--- config.mk ---
export PLATFORM = asap7
export DESIGN_NAME = fetch_unit
export DESIGN_NICKNAME = d
export VERILOG_FILES = /design/src/rtl/fetch_unit.sv
export SDC_FILE = /design/constraint.sdc
export NUM_CORES = 1
export LEC_CHECK = 0
export BUFFER_PORTS_ARGS = -buffer_cell BUFx4_ASAP7_75t_R
export CAP_MARGIN = 10
export CORE_ASPECT_RATIO = 0.9
export CORE_MARGIN = 0.5
export CORE_UTILIZATION = 50
export CORNER = BC
export CTS_CLUSTER_SIZE = 14
export DETAILED_ROUTE_END_ITERATION = 12
export HOLD_SLACK_MARGIN = 3.0
export MAX_ROUTING_LAYER = M5
export PLACE_DENSITY = 0.73
export SLEW_MARGIN = 20
export SYNTH_ARGS = -nofsm -noshare
export SYNTH_HDL_FRONTEND = slang
export SYNTH_SLANG_ARGS = --single-unit
--- constraint.sdc ---
# times in ps, capacitances in fF
create_clock -name clk -period 220 [get_ports clk]
set_input_delay 44 -clock clk [delete_from_list [all_inputs] [get_ports clk]]
set_output_delay 44 -clock clk [all_outputs]
set_load 2 [all_outputs]
--- src/rtl/fetch_unit.sv ---
// fetch_unit: fetch PC sequencing, instruction-memory handshake, one-entry skid and redirect drain.
// Defining FETCH_ALIGN_CHK_EN enables the sticky misaligned-fetch trap on err.
module fetch_unit (
    input  logic        clk,
    input  logic        rst_n,
    input  logic [15:0] newPC,
    input  logic        redirect,
    input  logic        stall,
    input  logic        halt,
    output logic [15:0] imem_addr,
    output logic        imem_rd,
    input  logic [15:0] imem_data,
    input  logic        imem_done,
    output logic [15:0] instr,
    output logic [15:0] incPC,
    output logic        instr_valid,
    output logic        err
);

    localparam logic [15:0] NOP = 16'h0800;

    typedef enum logic [1:0] { FETCH, DRAIN, HOLD, HALTED } stateType;

    stateType    state;
    logic [15:0] pc;
    logic [15:0] pcPlus2;
    logic [15:0] skidData;
    logic [15:0] issueAddr;
    logic        accept;
    logic        consume;
    logic        issue;
    logic        holdReq;
    logic        badAlign;
    logic        rdNext;

    assign pcPlus2 = pc + 16'd2;
    assign accept  = imem_rd && imem_done;
    assign consume = instr_valid && !stall;

    // Decide whether a new read starts at the coming edge, and at which address.
    always_comb begin
        // NOTE: every output gets a default first, so no latch is inferred.
        issue     = 1'b0;
        issueAddr = pc;
        if (state != HALTED) begin
            if (redirect) begin
                issue     = !(imem_rd && !imem_done);
                issueAddr = newPC;
            end else if (!halt) begin
                case (state)
                    FETCH: begin
                        if (accept) begin
                            issue     = !stall;
                            issueAddr = pcPlus2;
                        end else if (!imem_rd) begin
                            issue = !(instr_valid && stall);
                        end
                    end
                    HOLD:    issue = !stall;
                    DRAIN:   issue = imem_done;
                    default: issue = 1'b0;
                endcase
            end
        end
    end

`ifdef FETCH_ALIGN_CHK_EN
    logic errQ;

    assign badAlign = issue && issueAddr[0];
    assign err      = errQ;

    always_ff @(posedge clk or negedge rst_n) begin
        if (!rst_n)
            errQ <= 1'b0;
        else if (badAlign)
            errQ <= 1'b1;
    end
`else
    assign badAlign = 1'b0;
    assign err      = 1'b0;
`endif

    // An issued read keeps imem_rd high and its address frozen until done, even through a redirect.
    assign holdReq = imem_rd && !imem_done && (redirect || !halt);
    assign rdNext  = (issue && !badAlign) || holdReq;

    always_ff @(posedge clk or negedge rst_n) begin
        if (!rst_n) begin
            state       <= FETCH;
            pc          <= 16'h0000;
            instr       <= NOP;
            incPC       <= 16'h0002;
            instr_valid <= 1'b0;
            imem_rd     <= 1'b0;
            imem_addr   <= 16'h0000;
            skidData    <= 16'h0000;
        end else begin
            imem_rd <= rdNext;
            if (issue && !badAlign)
                imem_addr <= issueAddr;

            if (state != HALTED) begin
                if (redirect) begin
                    pc          <= newPC;
                    instr_valid <= 1'b0;
                    state       <= (imem_rd && !imem_done) ? DRAIN : FETCH;
                end else if (halt) begin
                    instr_valid <= 1'b0;
                    state       <= HALTED;
                end else begin
                    case (state)
                        FETCH: begin
                            if (accept && instr_valid && stall) begin
                                skidData <= imem_data;
                                pc       <= pcPlus2;
                                state    <= HOLD;
                            end else if (accept) begin
                                instr       <= imem_data;
                                incPC       <= pcPlus2;
                                instr_valid <= 1'b1;
                                pc          <= pcPlus2;
                            end else if (consume) begin
                                instr_valid <= 1'b0;
                            end
                        end
                        HOLD: begin
                            // pc already points past the skid entry, so it is the entry's incPC.
                            if (!stall) begin
                                instr       <= skidData;
                                incPC       <= pc;
                                instr_valid <= 1'b1;
                                state       <= FETCH;
                            end
                        end
                        DRAIN: begin
                            if (imem_done)
                                state <= FETCH;
                        end
                        default: ;
                    endcase
                end

                // NOTE: a later non-blocking assignment in the same block overrides earlier ones.
                if (badAlign) begin
                    instr_valid <= 1'b0;
                    state       <= HALTED;
                end
            end
        end
    end

endmodule

==> results of run 1 <==
[Yosys cell counts]
cell / number / area, um2
OR3x1_ASAP7_75t_R: 14 / 1.22
AO21x1_ASAP7_75t_R: 65 / 5.69
OR4x1_ASAP7_75t_R: 13 / 1.33
OR3x2_ASAP7_75t_R: 2 / 0.204
XNOR2x2_ASAP7_75t_R: 3 / 0.481
OR5x1_ASAP7_75t_R: 6 / 0.700
AOI21x1_ASAP7_75t_R: 21 / 2.45
AND4x1_ASAP7_75t_R: 6 / 0.612
NAND3x1_ASAP7_75t_R: 4 / 0.642
AND4x2_ASAP7_75t_R: 1 / 0.117
INVx1_ASAP7_75t_R: 65 / 2.84
NAND2x1_ASAP7_75t_R: 36 / 3.15
AND2x2_ASAP7_75t_R: 17 / 1.49
OR3x4_ASAP7_75t_R: 1 / 0.131
BUFx6f_ASAP7_75t_R: 4 / 0.583
XOR2x2_ASAP7_75t_R: 2 / 0.321
OA31x2_ASAP7_75t_R: 3 / 0.656
NAND2x2_ASAP7_75t_R: 1 / 0.146
AO32x1_ASAP7_75t_R: 7 / 0.816
OA21x2_ASAP7_75t_R: 28 / 2.86
AO21x2_ASAP7_75t_R: 1 / 0.102
AND3x1_ASAP7_75t_R: 12 / 1.05
OA211x2_ASAP7_75t_R: 23 / 2.68
TIEHIx1_ASAP7_75t_R: 1 / 0.0437
NOR2x1_ASAP7_75t_R: 25 / 2.19
XNOR2x1_ASAP7_75t_R: 2 / 0.350
DFFASRHQNx1_ASAP7_75t_R: 84 / 31.8
TIELOx1_ASAP7_75t_R: 1 / 0.0437
AOI22x1_ASAP7_75t_R: 1 / 0.146
AO221x1_ASAP7_75t_R: 1 / 0.146
AO22x1_ASAP7_75t_R: 7 / 0.919
OR2x2_ASAP7_75t_R: 7 / 0.612
INVx2_ASAP7_75t_R: 3 / 0.175
OR4x2_ASAP7_75t_R: 1 / 0.117
BUFx3_ASAP7_75t_R: 9 / 0.787
BUFx2_ASAP7_75t_R: 29 / 2.11
OAI21x1_ASAP7_75t_R: 15 / 1.75
OA22x2_ASAP7_75t_R: 3 / 0.437
AND3x2_ASAP7_75t_R: 1 / 0.102
[registers in the layout, summed over array words and instances (netlist names)]
signal,count
pc,16
state,2
instr,16
skidData,16
imem_addr,16
incPC,16
imem_rd,1
instr_valid,1
[kinds of logic after synthesis]
family | Yosys count
flops | 84
other cells | 2
simple gates | 147
compound gates | 175
buf+inv | 110
xor+xnor | 7
[cell usage in the layout (no fill, tap or decap), types with 14 or more instances in the layout]
master / n
OA211x2_ASAP7_75t_R: 23
AOI21x1_ASAP7_75t_R: 21
OAI21x1_ASAP7_75t_R: 15
BUFx4_ASAP7_75t_R: 96
TIEHIx1_ASAP7_75t_R: 84
BUFx3_ASAP7_75t_R: 26
AO21x1_ASAP7_75t_R: 65
DFFASRHQNx1_ASAP7_75t_R: 84
NOR2x1_ASAP7_75t_R: 25
AND2x2_ASAP7_75t_R: 17
INVx1_ASAP7_75t_R: 65
OA21x2_ASAP7_75t_R: 28
OR3x1_ASAP7_75t_R: 14
NAND2x1_ASAP7_75t_R: 37
[worst paths after layout]
path	from	to	slack (ps)	depth (start not counted)
max reg2reg	state[1]$_DFFE_PN0P_	imem_addr[7]$_DFFE_PN0P_	3	7
max in group asynchronous	rst_n	instr_valid$_DFFE_PN0P_	143	2
min in group clk	imem_data[8]	skidData[8]$_DFFE_PN0P_	12	2
max	state[1]$_DFFE_PN0P_	imem_addr[7]$_DFFE_PN0P_	3	7
min	rst_n	instr[4]$_DFFE_PN0P_	10	1
min reg2reg	incPC[9]$_DFFE_PN0P_	incPC[9]$_DFFE_PN0P_	39	1
[what timing repair did]
| item | in CTS | in global routing |
|---|---|---|
| resized for setup | 0 | 1 |
| setup buffers | 0 | 0 |
| endpoints found under the setup margin | 0 | 4 |
[metrics by stage]
step           area, um2  cells  TNS [ps]  hold WS, ps  util, %
2_1_floorplan       75.7    608         0         18.2        -
5_1_grt             88.9    789     -7.70         7.85     62.3
4_1_cts             88.8    788         0         10.2     62.2
6_report            88.9    789         0         9.65     62.3
3_3_place_gp        87.0    772         0         38.5     61.0
3_5_place_dp        87.0    772         0         39.3     61.0
[layer usage]
layer / track usage (%) / wire length (um) / up-vias
M6: - / 0 / 0
M7: - / 0 / -
M5: 4.02 / 61 / 0
M4: 2.70 / 133 / 76
M1: - / - / 2050
M3: 23.4 / 763 / 335
M2: 25.9 / 552 / 2977
[cell type report]
class | instances | share of cell area (%)
multi-input cells | 330 | 37.9
clock buffers | 12 | 1.57
repair buffers | 122 | 14.0
well taps | 84 | 2.75
tie cells | 85 | 4.18
flip-flops and latches | 84 | 35.8
clock inverters | 4 | 0.410
inverters | 68 | 3.39
[power groups by stage]
stage	Combinational, W	Clock (W)	Sequential, W
floorplan	0.00103	0	0.00106
global placement	0.00149	0	0.00106
detailed placement	0.00151	0	0.00106
CTS	0.00151	0.000378	0.00105
global route	0.00158	0.000396	0.00106
finish	0.00151	0.000375	0.00104
==> results.md, run 1 <==
- Post-detailed-route count of antenna-violating nets: 0
- Detailed placement HPWL: 1130 um
- Reg area: roughly 32 um2
- Maximum net fanout on the critical path: 17
- Data required time at the worst endpoint: 265 ps
- Series of cell instances along the critical path: BUFx3 > INVx2 > OA21x2 > OR4x1 > BUFx4f > AO21x1 > OA31x2
- Sequential fraction of design power: between 30% and 40%
- Clock tree from TritonCTS: done
- Number of global-route vias before repair: 5,165
- Unrepaired setup endpoints after global routing: true
- Buf/Inv on CP: 3
- Vias: around 5,400
- Count of TritonRoute iterations in the first routing pass: 3
- Sink count of the clock tree: between 80 and 90
- Power Density: between 30,000 and 40,000 nW/um2
- Area of the multi-input gates: between 30 and 40 um2
- Number of unique standard cell types used by synthesis: 39
- Latest clock arrival within the worst-skew pair: 49 ps
- Placeable core area: 143 um2
- Area fraction in compound gates after synthesis: between 20% and 30%
- Standard-cell row count: 42
- Proportion of power drawn by the clock network: about 13%
- Weighted congestion at the end of routability-driven global placement: between 0.6 and 0.7
- Count of warnings emitted by yosys: 1
- Horizontal die dimension: ~14 um
- Internal power summed over all cells: 0.00187 W
- Die area: 169 um2
- Final setup violation count: 0
- Number of buffers created by CTS: 9
- Total power after layout: between 0.002 and 0.003 W
- Worst slack, placed: between 5 and 6 ps
- Largest net degree at the start of global routing: 53
- Total of hold buffers inserted after clock tree synthesis: 0
- Portion of the clock cycle consumed by the worst path in the final layout: 98.7%
- Number of levels in the clock H-tree: 3
- Cell family with the largest share of critical-path delay: buffers and inverters
- Wire length of the first global-routing pass: between 2000 and 2500 um
- Remaining Overflow, GRT: 0
- Max Slew Vio Count: 0
- Sw Ratio: 36.2%
- #FFs+latches synth: 84
- Worst stage delay on the critical path: between 40 and 50 ps
- Portion of the post-synthesis area used by sequential elements: 44.2%
- Skew final: 3.02 ps
- Net switching power: between 0.001 and 0.0015 W
- Share of cells above drive strength 1: between 30% and 40%
- Iteration-0 DRC Markers: roughly 100
- Starting density of the core: about half
- Layout Nets: 738
- CP endpoint kind: register
- Data arrival time of the worst path: ~260 ps
- Layout Area Growth over Synthesis: 23.4%
- Cell chosen for the clock root: BUFx4_ASAP7_75t_R
- Number of design rule violations left after detail routing: 0
- Critical Path Start Type: register
- Final Hold Fails: 0
- Worst Tran Pin Value: around 120 ps
- Number of buffer cells added on primary ports: just under 90
- Routed WL per cell: between 1.5 and 2 um
- Kind of critical path: register to register
- Setup slack of the critical path after layout: ~2.9 ps
- Die Ht: between 10 and 15 um
- Global-route usage over all layers: ~15%
- Number of max-cap violations: 0
- Logic gate share of total power: between 50% and 60%
- Number of buffers on the longest clock path: 2
- Class of the worst hold path: primary input to asynchronous set/reset pin
- Post-synthesis share of cell area spent on and, or, nand and nor gates: 19.2%
- Via-to-Cell Ratio: around 7
- Dominant combinational cell family by area after synthesis: compound AO/OA/AOI/OAI gates
- Aggregate routed wire length: about 1500 um
- Maximum vdd drop: 8.61 mV
- Fraction of the mapped netlist area in adder cells: 0%
- IO Count: between 80 and 90
- Clock slew seen by the registers of the worst setup and hold paths: between 15 and 20 ps
- Post-Synthesis Cells: 525
- Count of fill cells added during filler insertion: 818
- Cell with the largest stage delay on the worst path: DFFASRHQNx1_ASAP7_75t_R
- Run status: finished clean
- Leakage power figure: 47.6 nW
- Achievable clock frequency: 4610 MHz
- Fraction of synthesized cell area in xor and xnor cells: 1.60%
- Avg Synthesized Cell Area: roughly 0.14 um2
- Final antenna diode count: 0
- Min Tclk post-route: around 220 ps
- Slew margin rel.: between 60 and 70%
- Netlist Area Pre-Place: 72.0 um2
Power figures use the tool's default switching activity.
==> run 2, diff against run 1 <==
==> constraint.sdc (replaced) <==
# times in ps, capacitances in fF
create_clock -name clk -period 260 [get_ports clk]
set_input_delay 52 -clock clk [delete_from_list [all_inputs] [get_ports clk]]
set_output_delay 52 -clock clk [all_outputs]
set_load 2 [all_outputs]
==> results.md, run 2 (same netlist as run 1, synthesis figures left out) <==
- Portion of the clock cycle consumed by the worst path in the final layout: 93.7% (was 98.7%)
- Most common cell after layout, fill and taps aside: BUFx4_ASAP7_75t_R (unchanged)
- Maximum vdd drop: 7.65 mV (was 8.61 mV)
- Sink count of the clock tree: 84 (unchanged)
- PostCTS Resize Cnt: 0 (unchanged)
- Sequential fraction of design power: 37.4% (was 35.6%)
- Horizontal die dimension: 13.7 um (unchanged)
- Aggregate routed wire length: 1490 um (was 1510 um)
- Series of cell instances along the critical path: OR3x4 > OR4x1 > OR3x1 > XOR2x2 > AO21x1 (was BUFx3 > INVx2 > OA21x2 > OR4x1 > BUFx4f > AO21x1 > OA31x2)
- Kind of critical path: register to register (unchanged)
- Cell with the largest stage delay on the worst path: DFFASRHQNx1_ASAP7_75t_R (unchanged)
- Worst stage delay on the critical path: 56 ps (was 49 ps)
- Final Hold Fails: 0 (unchanged)
- Cell family with the largest share of critical-path delay: simple AND/OR/NAND/NOR gates (was buffers and inverters)
- Cell chosen for the clock root: BUFx4_ASAP7_75t_R (unchanged)
- Routed WL per cell: 1.92 um (was 1.91 um)
- Detailed placement HPWL: 1080 um (was 1130 um)
- Latest clock arrival within the worst-skew pair: 49 ps (about the same)
- Post-detailed-route count of antenna-violating nets: 0 (unchanged)
- Min Tclk post-route: 244 ps (was 217 ps)
- CP endpoint kind: register (unchanged)
- Net switching power: 0.000880 W (was 0.00106 W)
- Number of max-cap violations: 0 (unchanged)
- Data arrival time of the worst path: 278 ps (was 262 ps)
- Final antenna diode count: 0 (unchanged)
- Class of the worst hold path: primary input to asynchronous set/reset pin (unchanged)
- Maximum net fanout on the critical path: 15 (was 17)
- Sw Ratio: 36.4% (was 36.2%)
- Clock slew seen by the registers of the worst setup and hold paths: 19 ps (about the same)
- Share of cells above drive strength 1: 32.0% (was 33.3%)
- Post-layout util: 61.2% (was 62.3%)
- Number of buffer cells added on primary ports: 87 (unchanged)
- Number of buffers on the longest clock path: 2 (unchanged)
- Number of levels in the clock H-tree: 3 (unchanged)
- Total of hold buffers inserted after clock tree synthesis: 0 (unchanged)
- Logic gate share of total power: 50.4% (was 51.6%)
- Proportion of power drawn by the clock network: 12.2% (was 12.8%)
- Commonest cells after routing, fill and taps aside: BUFx4_ASAP7_75t_R, DFFASRHQNx1_ASAP7_75t_R, TIEHIx1_ASAP7_75t_R (unchanged)
- Sum of negative setup slack: 0 ps (unchanged)
- Via-to-Cell Ratio: 7.05 (was 6.89)
- Number of design rule violations left after detail routing: 0 (unchanged)
- Starting density of the core: 50.5% (unchanged)
- Slew margin rel.: 71.0% (was 62.0%)
- Achievable clock frequency: 4100 MHz (was 4610 MHz)
- Buffer count from post-CTS setup fixing: 0 (unchanged)
- Die Ht: 12.4 um (unchanged)
- Data required time at the worst endpoint: 294 ps (was 265 ps)
- Number of buffers created by CTS: 9 (unchanged)
- Number of global-route vias before repair: 5,111 (was 5,165)
- Run status: finished clean (unchanged)
- Final setup violation count: 0 (unchanged)
- Iteration-0 DRC Markers: 155 (was 101)
- IO Count: 89 (unchanged)
- Power Density: 27,700 nW/um2 (was 33,000 nW/um2)
- Layout Nets: 724 (was 738)
- Vias: 5,460 (was 5,438)
- Count of TritonRoute iterations in the first routing pass: 4 (was 3)
- Clock tree from TritonCTS: done (unchanged)
- Largest net degree at the start of global routing: 41 (was 53)
- Worst Tran Pin Value: 92.8 ps (was 121 ps)
- Leakage power figure: 46.0 nW (was 47.6 nW)
- Critical Path Start Type: register (unchanged)
- Global-route usage over all layers: 14.7% (was 14.9%)
- Unrepaired setup endpoints after global routing: false (was true)
- Weighted congestion at the end of routability-driven global placement: 0.596 (was 0.629)
- Buf/Inv on CP: 0 (was 3)
- Internal power summed over all cells: 0.00154 W (was 0.00187 W)
- Die area: 169 um2 (unchanged)
- Max Slew Vio Count: 0 (unchanged)
- Standard-cell row count: 42 (unchanged)
- Placeable core area: 143 um2 (unchanged)
- Remaining Overflow, GRT: 0 (unchanged)
- Layout Area Growth over Synthesis: 21.2% (was 23.4%)
- Skew final: 3.56 ps (was 3.02 ps)
- Wire length of the first global-routing pass: 2420 um (was 2410 um)
==> run 2: worst register-to-register path: stages (launching register included) <==
cell,delay [ps]
DFFASRHQNx1_ASAP7_75t_R,56
OR3x4_ASAP7_75t_R,51
OR4x1_ASAP7_75t_R,53
OR3x1_ASAP7_75t_R,31
XOR2x2_ASAP7_75t_R,26
AO21x1_ASAP7_75t_R,13
==> run 2: metal layers <==
metal	up-vias	wire length, um	GRT usage, %
M1	2021	-	-
M2	3053	565	26.6
M3	320	747	23.0
M4	66	121	2.41
M5	0	51	3.31
M6	0	0	-
M7	-	0	-
==> run 2: through the flow <==
step	hold slack, ps	setup WS, ps	instances	power (W)	area (um2)
4_1_cts	12.0	19.1	774	0.00242	87.3
6_report	11.1	16.4	774	0.00242	87.3
5_1_grt	8.36	13.2	774	0.00250	87.3
2_1_floorplan	26.2	46.5	608	0.00177	75.7
3_5_place_dp	38.8	23.5	759	0.00214	85.7
3_3_place_gp	38.5	28.0	759	0.00212	85.7
==> run 2: cell type report <==
| type | instances | area (um2) |
|---|---|---|
| tie cells | 85 | 3.72 |
| clock buffers | 12 | 1.30 |
| well taps | 84 | 2.45 |
| repair buffers | 109 | 11.1 |
| inverters | 68 | 3.02 |
| fillers | 805 | 55.4 |
| clock inverters | 3 | 0.262 |
| multi-input cells | 329 | 33.6 |
| flip-flops and latches | 84 | 31.8 |
==> run 2: final timing paths <==
kind                                       from                 endpoint  slack, ps  cells past startpoint
setup / recovery              pc[1]$_DFFE_PN0P_    incPC[14]$_DFFE_PN0P_         16                      5
hold / removal                            rst_n  skidData[4]$_DFFE_PN0P_         11                      1
setup reg to reg              pc[1]$_DFFE_PN0P_    incPC[14]$_DFFE_PN0P_         16                      5
hold reg to reg            incPC[9]$_DFFE_PN0P_     incPC[9]$_DFFE_PN0P_         39                      1
max in group asynchronous                 rst_n       pc[10]$_DFFE_PN0P_        184                      2
min in group clk                   imem_data[8]  skidData[8]$_DFFE_PN0P_         20                      2
==> run 2: power groups by stage <==
stage                     Combinational, W  Sequential [W]  Clock, W
after floorplan                   0.000871        0.000897         0
after global placement             0.00121        0.000916         0
after detailed placement           0.00122        0.000920         0
after CTS                          0.00122        0.000905  0.000297
after global routing               0.00127        0.000915  0.000312
final                              0.00122        0.000904  0.000295
==> run 3, diff against run 2 <==
--- a/config.mk
+++ b/config.mk
@@ -16,6 +16,7 @@
 export HOLD_SLACK_MARGIN = 3.0
 export MAX_ROUTING_LAYER = M5
 export PLACE_DENSITY = 0.73
+export RECOVER_POWER = 50
 export SLEW_MARGIN = 20
 export SYNTH_ARGS = -nofsm -noshare
 export SYNTH_HDL_FRONTEND = slang
==> results.md, run 3 (same netlist as run 1, synthesis figures left out) <==
- Clock tree from TritonCTS: done (unchanged)
- Weighted congestion at the end of routability-driven global placement: 0.596 (unchanged)
- Skew final: 3.46 ps (was 3.56 ps)
- Worst Tran Pin Value: 144 ps (was 92.8 ps)
- Portion of the clock cycle consumed by the worst path in the final layout: 93.9% (was 93.7%)
- Iteration-0 DRC Markers: 145 (was 155)
- Reg area: 31.8 um2 (unchanged)
- Maximum net fanout on the critical path: 15 (unchanged)
- Wire length of the first global-routing pass: 2420 um (unchanged)
- Standard-cell row count: 42 (unchanged)
- Class of the worst hold path: primary input to register (was primary input to asynchronous set/reset pin)
- Placeable core area: 143 um2 (unchanged)
- End point of the worst hold path: skidData[8]$_DFFE_PN0P_
- Power Density: 27,700 nW/um2 (about the same)
- Data arrival time of the worst path: 279 ps (was 278 ps)
- Data required time at the worst endpoint: 294 ps (about the same)
- CP endpoint kind: register (unchanged)
- Commonest cells after routing, fill and taps aside: BUFx4_ASAP7_75t_R, DFFASRHQNx1_ASAP7_75t_R, TIEHIx1_ASAP7_75t_R (unchanged)
- Total power after layout: 0.00242 W (about the same)
- Slew margin rel.: 54.9% (was 71.0%)
- Register-to-Register Path Depth: 5 (unchanged)
- Layout Nets: 724 (unchanged)
- Starting density of the core: 50.5% (unchanged)
- Horizontal die dimension: 13.7 um (unchanged)
- Area of the multi-input gates: 33.6 um2 (unchanged)
- Number of buffers created by CTS: 9 (unchanged)
- Crit Reg-Reg Endpoint: incPC[14]$_DFFE_PN0P_ (unchanged)
- Number of global-route vias before repair: 5,111 (unchanged)
- Remaining Overflow, GRT: 0 (unchanged)
- Cell chosen for the clock root: BUFx4_ASAP7_75t_R (unchanged)
- Total of hold buffers inserted after clock tree synthesis: 0 (unchanged)
- Achievable clock frequency: 4090 MHz (was 4100 MHz)
- Layout Area Growth over Synthesis: 21.0% (was 21.2%)
- Via-to-Cell Ratio: 7.05 (about the same)
- Largest net degree at the start of global routing: 41 (unchanged)
- Sink count of the clock tree: 84 (unchanged)
- Aggregate routed wire length: 1490 um (about the same)
- Vias: 5,457 (was 5,460)
- Cell area reported after detailed placement: 85.7 um2 (unchanged)
- PostCTS Resize Cnt: 0 (unchanged)
- Number of buffers on the longest clock path: 2 (unchanged)
- Final Hold Fails: 0 (unchanged)
- Final antenna diode count: 0 (unchanged)
- Routed WL per cell: 1.92 um (about the same)
- M2 wire length: 551 um (was 565 um)
- IO Count: 89 (unchanged)
- Final setup violation count: 0 (unchanged)
- Worst r2r src: pc[1]$_DFFE_PN0P_ (unchanged)
- Number of design rule violations left after detail routing: 0 (unchanged)
- Final Instance Area: 87.2 um2 (was 87.3 um2)
- Post-detailed-route count of antenna-violating nets: 0 (unchanged)
- Start point of the worst hold path: imem_data[8]
- Number of levels in the clock H-tree: 3 (unchanged)
- Number of max-cap violations: 0 (unchanged)
- Latest clock arrival within the worst-skew pair: 49 ps (about the same)
- Number of buffer cells added on primary ports: 87 (unchanged)
- Kind of critical path: register to register (unchanged)
- M3 wire length: 748 um (was 747 um)
- Most common cell after layout, fill and taps aside: BUFx4_ASAP7_75t_R (unchanged)
- Count of TritonRoute iterations in the first routing pass: 4 (unchanged)
- Max Slew Vio Count: 0 (unchanged)
- Post-layout util: 61.1% (was 61.2%)
- Unrepaired setup endpoints after global routing: false (unchanged)
- Maximum vdd drop: 7.65 mV (about the same)
- Critical Path Start Type: register (unchanged)
- Detailed placement HPWL: 1080 um (unchanged)
- Clock slew seen by the registers of the worst setup and hold paths: 20 ps (was 19 ps)
- Sum of negative setup slack: 0 ps (unchanged)
- Die area: 169 um2 (unchanged)
- Min Tclk post-route: 244 ps (about the same)
- Die Ht: 12.4 um (unchanged)
- Length of routed M4 wiring: 134 um (was 121 um)
- Count of fill cells added during filler insertion: 806 (was 805)
- Run status: finished clean (unchanged)
- Buffer count from post-CTS setup fixing: 0 (unchanged)
- Share of cells above drive strength 1: 32.0% (unchanged)
- Cell depth of the worst min-delay path: 2
- Final hold slack: 20.4 ps (was 11.1 ps)
- Leakage power figure: 45.9 nW (was 46.0 nW)
- Global-route usage over all layers: 14.7% (unchanged)
- R2R setup slack: 16 ps (about the same)
[run 3: changes by cell type in the layout (fill, tap and decap cells not counted)]
cell / change
BUFx2_ASAP7_75t_R: +5
BUFx4_ASAP7_75t_R: -1
BUFx3_ASAP7_75t_R: -4
[run 3: worst max-delay path by stage]
stage / startpoint / to / depth (start not counted)
after global placement: pc[1]$_DFFE_PN0P_ / incPC[14]$_DFFE_PN0P_ / 5
after floorplan: halt / imem_addr[10]$_DFFE_PN0P_ / 8
after detailed placement: pc[1]$_DFFE_PN0P_ / incPC[14]$_DFFE_PN0P_ / 5
after global routing: pc[1]$_DFFE_PN0P_ / incPC[14]$_DFFE_PN0P_ / 5
final: pc[1]$_DFFE_PN0P_ / incPC[14]$_DFFE_PN0P_ / 5
after CTS: pc[1]$_DFFE_PN0P_ / incPC[14]$_DFFE_PN0P_ / 5
[run 3: report_power, final]
| part | switching, W | internal [W] |
|---|---|---|
| logic | 0.000574 | 0.000643 |
| registers | 0.000138 | 0.000767 |
| clock network | 0.000169 | 0.000126 |
[run 3: final cells by class]
cell class,instances,area share [%]
Multi-Input combinational cell,329,38.5
Sequential cell,84,36.5
Timing Repair Buffer,109,12.6
Tie cell,85,4.26
Inverter,68,3.46
Tap cell,84,2.81
Clock buffer,12,1.49
Clock inverter,3,0.301
[run 3: critical path, cell delays in order (launching register included)]
cell and delay [ps]:
DFFASRHQNx1_ASAP7_75t_R 57, OR3x4_ASAP7_75t_R 51, OR4x1_ASAP7_75t_R 50, OR3x1_ASAP7_75t_R 30, XOR2x2_ASAP7_75t_R 26, AO21x1_ASAP7_75t_R 13
[run 3: per-layer routing]
layer	part of all wire (%)	track usage (%)	vias to the layer above
M4	9.0	2.41	66
M7	0	-	-
M5	3.4	3.31	0
M1	-	-	2021
M6	0	-	0
M3	50	23.0	345
M2	37	26.6	3025
[run 3: through the flow]
stage	cells	worst slack, ps
global placement	759	28.0
finish	774	15.8
detailed placement	759	23.5
floorplan	608	46.5
global route	774	13.2
CTS	774	19.1
